$ cat config.mk
export PLATFORM = ihp-sg13g2
export DESIGN_NAME = midi_rx_parser
export DESIGN_NICKNAME = d
export VERILOG_FILES = /design/src/rtl/midi_rx_parser.sv
export SDC_FILE = /design/constraint.sdc
export NUM_CORES = 1
export LEC_CHECK = 0
export BUFFER_PORTS_ARGS = -buffer_cell sg13g2_buf_2
export CAP_MARGIN = 10
export CORE_ASPECT_RATIO = 0.6
export CORE_MARGIN = 20
export CORE_UTILIZATION = 40
export CTS_CLUSTER_SIZE = 7
export DETAILED_ROUTE_END_ITERATION = 7
export PLACE_DENSITY_LB_ADDON = 0.1
export SYNTH_ARGS = -nofsm -noshare
export SYNTH_HDL_FRONTEND = slang
export SYNTH_SLANG_ARGS = --single-unit
$ cat constraint.sdc
create_clock -name clk -period 2.3 [get_ports clk]
set_input_delay 0.23 -clock clk [delete_from_list [all_inputs] [get_ports clk]]
set_output_delay 0.23 -clock clk [all_outputs]
set_load 0.1 [all_outputs]
$ cat src/rtl/midi_rx_parser.sv
// MIDI receiver: synchronizes the serial line, deframes 8N1 bytes and
// assembles channel voice messages (with running status) for the host.
module midi_rx_parser #(
  parameter int BAUD_DIV    = 3200,
  parameter int SYNC_STAGES = 2
) (
  input  logic       clk,
  input  logic       rst,
  input  logic       rx,
  output logic       msg_valid,
  output logic [7:0] status,
  output logic [7:0] data1,
  output logic [7:0] data2,
  output logic [1:0] bytes_cnt,
  output logic       frame_err,
  output logic       busy
);

  localparam int CNT_W = $clog2(BAUD_DIV);
  localparam logic [CNT_W-1:0] CNT_LAST = CNT_W'(BAUD_DIV - 1);
  localparam logic [CNT_W-1:0] CNT_HALF = CNT_W'(BAUD_DIV / 2 - 1);

  typedef enum logic [1:0] {
    S_IDLE  = 2'd0,
    S_START = 2'd1,
    S_DATA  = 2'd2,
    S_STOP  = 2'd3
  } state_t;

  // Synchronizer and edge-qualification state
  logic [SYNC_STAGES-1:0] sync_q, sync_d;
  logic [SYNC_STAGES-1:0] fill_q, fill_d;
  logic                   prev_hi_q, prev_hi_d;
  logic                   rx_s;

  // Byte receiver state
  state_t           state_q, state_d;
  logic [CNT_W-1:0] cnt_q, cnt_d;
  logic [2:0]       bit_q, bit_d;
  logic [7:0]       shift_q, shift_d;
  logic             ferr_wait_q, ferr_wait_d;
  logic             frame_err_q, frame_err_d;
  logic             byte_vld;

  // Message parser state
  logic [7:0] rs_q, rs_d;
  logic [1:0] idx_q, idx_d;
  logic [7:0] d1p_q, d1p_d;
  logic [7:0] status_q, status_d;
  logic [7:0] data1_q, data1_d;
  logic [7:0] data2_q, data2_d;
  logic [1:0] bytes_cnt_q, bytes_cnt_d;
  logic       msg_valid_q, msg_valid_d;
  logic       two_data;

  assign rx_s = sync_q[SYNC_STAGES-1];

  // Shift rx through the synchronizer; fill_q marks when the chain holds real
  // line samples rather than reset values, so a line held low through reset
  // is never mistaken for a start bit.
  always_comb begin
    sync_d    = {sync_q[SYNC_STAGES-2:0], rx};
    fill_d    = {fill_q[SYNC_STAGES-2:0], 1'b1};
    prev_hi_d = fill_q[SYNC_STAGES-1] & rx_s;
  end

  // Byte FSM: start detection, mid-bit sampling, stop-bit check
  always_comb begin
    state_d     = state_q;
    cnt_d       = cnt_q + 1'b1;
    bit_d       = bit_q;
    shift_d     = shift_q;
    ferr_wait_d = ferr_wait_q;
    frame_err_d = 1'b0;
    byte_vld    = 1'b0;
    unique case (state_q)
      S_IDLE: begin
        cnt_d = '0;
        if (prev_hi_q && !rx_s) state_d = S_START;
      end
      S_START: begin
        if (cnt_q == CNT_HALF) begin
          cnt_d = '0;
          bit_d = 3'd0;
          state_d = rx_s ? S_IDLE : S_DATA;
        end
      end
      S_DATA: begin
        if (cnt_q == CNT_LAST) begin
          cnt_d   = '0;
          shift_d = {rx_s, shift_q[7:1]};
          bit_d   = bit_q + 3'd1;
          if (bit_q == 3'd7) state_d = S_STOP;
        end
      end
      S_STOP: begin
        if (ferr_wait_q) begin
          // Broken frame: hold here until the line returns to idle
          cnt_d = '0;
          if (rx_s) begin
            ferr_wait_d = 1'b0;
            state_d     = S_IDLE;
          end
        end else if (cnt_q == CNT_LAST) begin
          cnt_d = '0;
          if (rx_s) begin
            byte_vld = 1'b1;
            state_d  = S_IDLE;
          end else begin
            frame_err_d = 1'b1;
            ferr_wait_d = 1'b1;
          end
        end
      end
      default: state_d = S_IDLE;
    endcase
  end

  // Parser: running status, data collection and message completion
  always_comb begin
    rs_d        = rs_q;
    idx_d       = idx_q;
    d1p_d       = d1p_q;
    status_d    = status_q;
    data1_d     = data1_q;
    data2_d     = data2_q;
    bytes_cnt_d = bytes_cnt_q;
    msg_valid_d = 1'b0;
    two_data    = !((rs_q[7:4] == 4'hC) || (rs_q[7:4] == 4'hD));
    if (byte_vld) begin
      if (shift_q[7]) begin
        if (shift_q >= 8'hF8) begin
          // Real-time byte: transparent to the message in progress
        end else if (shift_q >= 8'hF0) begin
          rs_d  = 8'h00;
          idx_d = 2'd0;
        end else begin
          rs_d  = shift_q;
          idx_d = 2'd0;
        end
      end else if (rs_q != 8'h00) begin
        if (idx_q == 2'd0 && !two_data) begin
          status_d    = rs_q;
          data1_d     = shift_q;
          data2_d     = 8'h00;
          bytes_cnt_d = 2'd2;
          msg_valid_d = 1'b1;
        end else if (idx_q == 2'd0) begin
          d1p_d = shift_q;
          idx_d = 2'd1;
        end else begin
          status_d    = rs_q;
          data1_d     = d1p_q;
          data2_d     = shift_q;
          bytes_cnt_d = 2'd3;
          msg_valid_d = 1'b1;
          idx_d       = 2'd0;
        end
      end
    end
  end

  // State registers with asynchronous reset
  always_ff @(posedge clk or posedge rst) begin
    if (rst) begin
      sync_q      <= '1;
      fill_q      <= '0;
      prev_hi_q   <= 1'b0;
      state_q     <= S_IDLE;
      cnt_q       <= '0;
      bit_q       <= 3'd0;
      shift_q     <= 8'h00;
      ferr_wait_q <= 1'b0;
      frame_err_q <= 1'b0;
      rs_q        <= 8'h00;
      idx_q       <= 2'd0;
      d1p_q       <= 8'h00;
      status_q    <= 8'h00;
      data1_q     <= 8'h00;
      data2_q     <= 8'h00;
      bytes_cnt_q <= 2'd0;
      msg_valid_q <= 1'b0;
    end else begin
      sync_q      <= sync_d;
      fill_q      <= fill_d;
      prev_hi_q   <= prev_hi_d;
      state_q     <= state_d;
      cnt_q       <= cnt_d;
      bit_q       <= bit_d;
      shift_q     <= shift_d;
      ferr_wait_q <= ferr_wait_d;
      frame_err_q <= frame_err_d;
      rs_q        <= rs_d;
      idx_q       <= idx_d;
      d1p_q       <= d1p_d;
      status_q    <= status_d;
      data1_q     <= data1_d;
      data2_q     <= data2_d;
      bytes_cnt_q <= bytes_cnt_d;
      msg_valid_q <= msg_valid_d;
    end
  end

  assign msg_valid = msg_valid_q;
  assign status    = status_q;
  assign data1     = data1_q;
  assign data2     = data2_q;
  assign bytes_cnt = bytes_cnt_q;
  assign frame_err = frame_err_q;
  assign busy      = (state_q != S_IDLE);

endmodule

==> qor.txt, run 1 <==
Grt total ovfl = 0
CP Buf/Inv Count = 1
Initial core utilization = 41.6%
Final min period = 1.61 ns
Final ANT Viol Nets = 0
Area of the die = 0.0265 sq mm
Pwr per Cell Area = 488 mW/mm^2
Hold depth = 2
Initial DRC count = 149
Clock sinks = 73
Leak = 0.500 uW
Postcts setup bufs = 0
Critical Path Stages = 5
Rows = 24
Initial antenna violation count = 0
Count leader, synth = dfrbpq_1
I/O Pins = 32
Die W = 197 microns
Clock latency on the worst-skew pair = 0.29 ns
Hold Fails Final Rpt = 0
Detailed-route via count = 2333
Worst slew pin tran = 0.511 ns
Max_slew headroom = 79.6%
Tcrit/Tclk final = 69.9%
Crit Path Class = flip-flop to flip-flop
Fillers = 798
GRT Total Usage = 5.48%
Top post-synthesis cells by area = dfrbpq_1 (60%), mux2_1 (7.0%), o21ai_1 (5.2%)
Hold Buf Count CTS = 0
Max-Cap Viols = 0
Status = finished with violations
H-tree levels = 4
Worst path most repeated cell = nand4_1
Total Wirelength = 9.98 mm
Nets = 368
Max-fanout violation count = 1
Metal4 Resource Use GR = 0%
Drt drc = 0
Clk_skew = 0.00318 ns
# port buffers = 29
Mean Syn Cell Area = 19.2 sq um
Required @ worst endpoint = 2.47 ns
Largest net degree at the start of global routing = 17
Via density = 6.31
Vias in the first global route = 2636
Number of clock buffers inserted by TritonCTS = 17
Placer Congestion = 0.473
Tapcell count = 0
Most used routing layer in global routing = Metal2
RSZ-0062 raised after global routing = false
YS warnings = 1
Crit path capture type = flip-flop
Wire per inst = 27.0 microns
First-pass GRT wire length = 16.2 mm
Post-synthesis sequential area ratio = 60.3%
Final setup fails = 0
Die Ht = 134 microns
Max-slew violations = 0
Root Driver = buf_8
PostCTS Resize Cnt = 0
CTS tree = done
Reg clk slew, reported paths = 0.03 ns
Post-Syn Area = 0.00593 sq mm
Top cell type by total area after synthesis = dfrbpq_1
Setup TNS = 0 ns
Critical path fanouts, max = 8
Antenna diode count = 0
Top cell type's share of synthesized area = 60.3%
HPWL after DPL = 7.50 mm
Worst path top cell family by delay = simple AND/OR/NAND/NOR gates
Crit-path slowest cell = nand4_1
Core area = 0.0142 sq mm
Failing checks = max-fanout violations
Area delta synth->final = 18.2%
Synth cell count leaders = dfrbpq_1 (73), nand2_1 (36), o21ai_1 (34), mux2_1 (23)
Yosys cell types = 31
Register bit count reported by yosys = 73
Metal2 Usage GRT = 11.0%
CP Cell Sequence = nand4_1 > nor4_2 > nand4_1 > buf_1 > mux2_1
Fraction of layout cells with a size suffix above 1 = 12.7%
F_max = 622 MHz
Worst Reg-to-Reg Cells = 5
Clock Tree Buf Depth = 2
Crit-path max cell delay = 0.33 ns
Startpoint Class = flip-flop
Router iterations before antenna repair = 4
Cell count after synthesis = 309
Min-Delay Path Class = input pin to flip-flop
Worst vdd ir = 7.04 mV
Worst endpoint data arrival time = 1.78 ns
Dominant synthesized flop cell = dfrbpq_1
Hold slack = 0.0432 ns
Metal3 Use GR = 10.9%
-- sequential cells by signal, summed over array words and instances (netlist names), 2 cells and up --
signal / count
sync_q: 2
data1: 7
data2: 7
bit_q: 3
cnt_q: 12
rs_q: 8
bytes_cnt: 2
d1p_q: 7
state_q: 2
shift_q: 8
status: 8
fill_q: 2
-- cell families (layout without fill, tap and decap cells) --
family                 count (synthesis)  count (layout)  synth area share [%]
AO/OA/AOI/OAI                         51              51                  8.29
XOR/XNOR                               9               9                  2.20
buffers and inverters                 33              93                  4.01
flip-flops                            73              73                  60.3
multiplexers                          23              23                  7.04
other                                  2               3                 0.245
AND/OR/NAND/NOR                      118             118                  17.9
-- cells in the final DEF (no fill, tap or decap), drive strengths merged --
cell and instances:
xor2 5, dfrbpq 73, a22oi 1, mux2 23
xnor2 4, a21oi 9, tielo 2, or2 6
tiehi 1, and3 2, inv 25, a221oi 1
and2 1, nor3 11, buf 68, nor2 18
and4 3, nand3b 4, or3 2, nand2b 7
nor2b 3, or4 1, nand4 8, o21ai 34
a21o 6, nand3 10, nor4 6, nand2 36
-- per-stage QoR --
stage	power (uW)	area [sq um]	std cells	utilization, %	worst slack [ns]
after floorplan	1920	5930	310	-	0.591
after global placement	1950	6220	346	43.7	0.769
after detailed placement	1950	6220	346	43.7	0.666
after CTS	3440	7010	370	49.2	0.657
after global routing	3510	7010	370	49.2	0.514
final	3420	7010	370	49.2	0.691
-- power breakdown --
part,internal [uW],switching [uW],total [uW]
logic,41.9,59.0,101
clock network,1050,426,1470
registers,1790,45.3,1840
total,2880,531,3420
-- per-layer routing --
layer,vias up,wire [microns]
Metal5,-,0
Metal4,0,91
Metal2,1083,4210
Metal3,19,5680
Metal1,1231,-
-- layout make-up --
cell class | count | area [sq um] | area share (%)
tie cells | 3 | 21.8 | 0.311
multi-input cells | 201 | 2100 | 30.0
flip-flops and latches | 73 | 3580 | 51.0
clock buffers | 17 | 749 | 10.7
repair buffers | 51 | 423 | 6.03
inverters | 18 | 98.0 | 1.40
clock inverters | 7 | 38.1 | 0.544
-- worst paths after layout --
kind	startpoint	slack (ns)	end
worst max-delay path	cnt_q[1]$_DFF_PP0_	0.69	data1[6]$_DFFE_PP0P_
worst min-delay path	rx	0.04	sync_q[0]$_DFF_PP1_
worst max register to register	cnt_q[1]$_DFF_PP0_	0.69	data1[6]$_DFFE_PP0P_
worst min register to register	fill_q[0]$_DFF_PP0_	0.19	fill_q[1]$_DFF_PP0_
max in group asynchronous	rst	1.50	data2[5]$_DFFE_PP0P_
min in group asynchronous	rst	0.24	sync_q[1]$_DFF_PP1_
(Power assumes the default switching activity.)
==> inputs of run 2 (changes only) <==
--- a/config.mk
+++ b/config.mk
@@ -5,6 +5,7 @@
 export SDC_FILE = /design/constraint.sdc
 export NUM_CORES = 1
 export LEC_CHECK = 0
+export ABC_AREA = 1
 export BUFFER_PORTS_ARGS = -buffer_cell sg13g2_buf_2
 export CAP_MARGIN = 10
 export CORE_ASPECT_RATIO = 0.6
==> constraint.sdc (replaced) <==
create_clock -name clk -period 1.5 [get_ports clk]
set_input_delay 0.15 -clock clk [delete_from_list [all_inputs] [get_ports clk]]
set_output_delay 0.15 -clock clk [all_outputs]
set_load 0.1 [all_outputs]
==> qor.txt, run 2 <==
F_max = 710 MHz (was 622 MHz)
Power, Total = 5400 uW (was 3420 uW)
Fraction of layout cells with a size suffix above 1 = 14.0% (was 12.7%)
Nets = 468 (was 368)
Top reg by flops = cnt_q (unchanged)
Area delta synth->final = 23.5% (was 18.2%)
Top cell type by total area after synthesis = dfrbpq_1 (unchanged)
Failing checks = max-fanout violations (unchanged)
Compound-Gate Fraction of Synth Area = 9.18% (was 8.29%)
Worst slew pin tran = 0.303 ns (was 0.511 ns)
Simple-Gate Fraction of Synth Area = 23.0% (was 17.9%)
Mean Syn Cell Area = 15.7 sq um (was 19.2 sq um)
Commonest non-fill, non-tap cell in the layout = nand2_1 (was dfrbpq_1)
Startpoint Class = flip-flop (unchanged)
Crit path capture type = flip-flop (unchanged)
Clock latency on the worst-skew pair = 0.30 ns (was 0.29 ns)
Max FFs per register = 12 (unchanged)
Largest family of logic cells by synthesized area = simple AND/OR/NAND/NOR gates (unchanged)
Crit Path Class = flip-flop to flip-flop (unchanged)
Required @ worst endpoint = 1.67 ns (was 2.47 ns)
Yosys cell types = 23 (was 31)
Net Switching = 959 uW (was 531 uW)
DP Worst Slack = 0.0776 ns (was 0.666 ns)
# port buffers = 29 (unchanged)
R2R Setup Slk = 0.09 ns (was 0.69 ns)
YS warnings = 1 (unchanged)
Hold Fails Final Rpt = 0 (unchanged)
Area of the die = 0.0266 sq mm (was 0.0265 sq mm)
Clock Tree Buf Depth = 2 (unchanged)
Dominant synthesized flop cell = dfrbpq_1 (unchanged)
Worst vdd ir = 11.8 mV (was 7.04 mV)
Worst path top cell family by delay = simple AND/OR/NAND/NOR gates (unchanged)
Worst Reg-to-Reg Cells = 10 (was 5)
Max-fanout violation count = 1 (unchanged)
Gate power share = 6.8% (was 3.0%)
Initial DRC count = 62 (was 149)
Critical path fanouts, max = 8 (unchanged)
FF-to-FF Start = cnt_q[0]$_DFF_PP0_ (was cnt_q[1]$_DFF_PP0_)
Final instance area = 0.00737 sq mm (was 0.00701 sq mm)
Placed Area = 0.00651 sq mm (was 0.00622 sq mm)
Vias in the first global route = 2801 (was 2636)
Wire per inst = 21.8 microns (was 27.0 microns)
First-pass GRT wire length = 16.7 mm (was 16.2 mm)
Status = finished with violations (unchanged)
H-tree levels = 4 (unchanged)
Min-Delay Path Class = input pin to asynchronous set/reset pin (was input pin to flip-flop)
Register bit count reported by yosys = 73 (unchanged)
Crit-path max cell delay = 0.20 ns (was 0.33 ns)
Placer Congestion = 0.484 (was 0.473)
Layout Cells excl Fill = 470 (was 370)
Die Ht = 135 microns (was 134 microns)
Final ANT Viol Nets = 0 (unchanged)
Pwr per Cell Area = 732 mW/mm^2 (was 488 mW/mm^2)
Reg clk slew, reported paths = 0.03 ns (about the same)
Clock sinks = 73 (unchanged)
Top cell type's share of synthesized area = 59.9% (was 60.3%)
Tapcell count = 0 (unchanged)
Leak = 0.472 uW (was 0.500 uW)
Final min period = 1.41 ns (was 1.61 ns)
Total Wirelength = 10.3 mm (was 9.98 mm)
Number of clock buffers inserted by TritonCTS = 17 (unchanged)
Antenna diode count = 0 (unchanged)
Fillers = 836 (was 798)
Max_slew headroom = 87.9% (was 79.6%)
R2r endpoint = data2[0]$_DFFE_PP0P_ (was data1[6]$_DFFE_PP0P_)
Grt total ovfl = 0 (unchanged)
Core area = 0.0143 sq mm (was 0.0142 sq mm)
Initial core utilization = 41.8% (was 41.6%)
Count leader, synth = nand2_1 (was dfrbpq_1)
Worst endpoint data arrival time = 1.58 ns (was 1.78 ns)
Final setup fails = 0 (unchanged)
Internal power = 4440 uW (was 2880 uW)
HPWL after DPL = 7.68 mm (was 7.50 mm)
CP Cell Sequence = nand3_1 > nor3_2 > nand4_1 > nor2_1 > nand2_1 > nor2b_2 > buf_8 > buf_8 > buf_1 > o21ai_1 (was nand4_1 > nor4_2 > nand4_1 > buf_1 > mux2_1)
Seq pwr share = 51.0% (was 53.9%)
Synth cell count leaders = nand2_1 (83), dfrbpq_1 (73), inv_1 (63), o21ai_1 (51), nor2_1 (31) (was dfrbpq_1 (73), nand2_1 (36), o21ai_1 (34), mux2_1 (23))
Cell count after synthesis = 380 (was 309)
CP Buf/Inv Count = 3 (was 1)
Multiplexer share of the synthesized area = 0% (was 7.04%)
Tcrit/Tclk final = 93.9% (was 69.9%)
Initial antenna violation count = 0 (unchanged)
XOR/XNOR share of the synthesized area = 0.243% (was 2.20%)
CTS tree = done (unchanged)
Most frequent cells in the layout = nand2_1 (83), dfrbpq_1 (71), inv_1 (69), o21ai_1 (51) (was dfrbpq_1 (73), nand2_1 (36), o21ai_1 (34), buf_2 (29), inv_1 (25))
Root Driver = buf_8 (unchanged)
Post-synthesis sequential area ratio = 59.9% (was 60.3%)
Rows = 24 (unchanged)
Switch share = 17.8% (was 15.5%)
Detailed-route via count = 2579 (was 2333)
Drt drc = 0 (unchanged)
Final worst slack = 0.0922 ns (was 0.691 ns)
Clk_skew = 0.00512 ns (was 0.00318 ns)
Worst path most repeated cell = buf_8 (was nand4_1)
Via density = 5.49 (was 6.31)
Largest net degree at the start of global routing = 17 (unchanged)
Crit-path slowest cell = dfrbpq_2 (was nand4_1)
Max-Cap Viols = 0 (unchanged)
Clock power share = 42.2% (was 43.2%)
GRT Total Usage = 5.60% (was 5.48%)
Router iterations before antenna repair = 4 (unchanged)
Post-Syn Area = 0.00597 sq mm (was 0.00593 sq mm)
Die W = 198 microns (was 197 microns)
Max-slew violations = 0 (unchanged)
Placed cells = 442 (was 346)
Top post-synthesis cells by area = dfrbpq_1 (60%), nand2_1 (10%), o21ai_1 (7.8%) (was dfrbpq_1 (60%), mux2_1 (7.0%), o21ai_1 (5.2%))
I/O Pins = 32 (unchanged)
[run 2: cell count changes after synthesis, sizes merged, moves of 9 or more]
cell	delta
o21ai	+17
nor3	+9
nand2	+47
inv	+45
nor2	+13
mux2	-23
[run 2: how the worst max path moves through the flow]
| stage | start | endpoint | slack (ns) | depth (start not counted) |
|---|---|---|---|---|
| after floorplan | cnt_q[0]$_DFF_PP0_ | data1[0]$_DFFE_PP0P_ | 0.16 | 9 |
| after detailed placement | cnt_q[0]$_DFF_PP0_ | shift_q[5]$_DFFE_PP0P_ | 0.08 | 9 |
| after global placement | cnt_q[0]$_DFF_PP0_ | d1p_q[1]$_DFFE_PP0P_ | 0.14 | 8 |
| after CTS | cnt_q[0]$_DFF_PP0_ | shift_q[5]$_DFFE_PP0P_ | 0.02 | 9 |
| after global routing | cnt_q[0]$_DFF_PP0_ | data1[0]$_DFFE_PP0P_ | -0.005 | 10 |
| final | cnt_q[0]$_DFF_PP0_ | data2[0]$_DFFE_PP0P_ | 0.09 | 10 |
[run 2: area by class of cell]
cell class	instances	area (sq um)	share of cell area, %
clock buffers	17	749	10.2
multi-input cells	229	1950	26.4
repair buffers	78	691	9.37
clock inverters	7	38.1	0.517
tie cells	3	21.8	0.295
inverters	63	345	4.68
flip-flops and latches	73	3580	48.5
[run 2: kinds of logic (layout without fill, tap and decap cells)]
group | count (synthesis) | in the layout
xor+xnor | 1 | 1
compound gates | 60 | 60
buf+inv | 76 | 165
simple gates | 168 | 168
other cells | 2 | 3
flops | 73 | 73
[run 2: metrics by stage]
step / utilization (%) / hold slack, ns / setup TNS [ns]
3_3_place_gp: 45.6 / 0.185 / 0
6_report: 51.6 / 0.110 / 0
5_1_grt: 51.6 / 0.0981 / -0.00496
4_1_cts: 51.2 / 0.0962 / 0
2_1_floorplan: - / 0.184 / 0
3_5_place_dp: 45.6 / 0.184 / 0
[run 2: timing repair]
action,in CTS,in global routing
endpoints found under the hold margin,1,0
resized for setup,0,7
setup buffers,0,3
setup endpoints to repair,0,25
hold buffers,1,0
[run 2: power by group through the flow]
stage / clock network [uW] / logic, uW / registers [uW]
floorplan: 0 / 261 / 2770
global placement: 0 / 369 / 2770
detailed placement: 0 / 363 / 2770
CTS: 2320 / 368 / 2750
global route: 2410 / 429 / 2760
finish: 2280 / 369 / 2750
[run 2: per-layer routing]
metal   track usage (%)  vias up  routed length (microns)
Metal1                -     1438                        -
Metal2             11.6     1131                     4710
Metal3             10.8       10                     5530
Metal4                0        0                       24
Metal5                0        -                        0
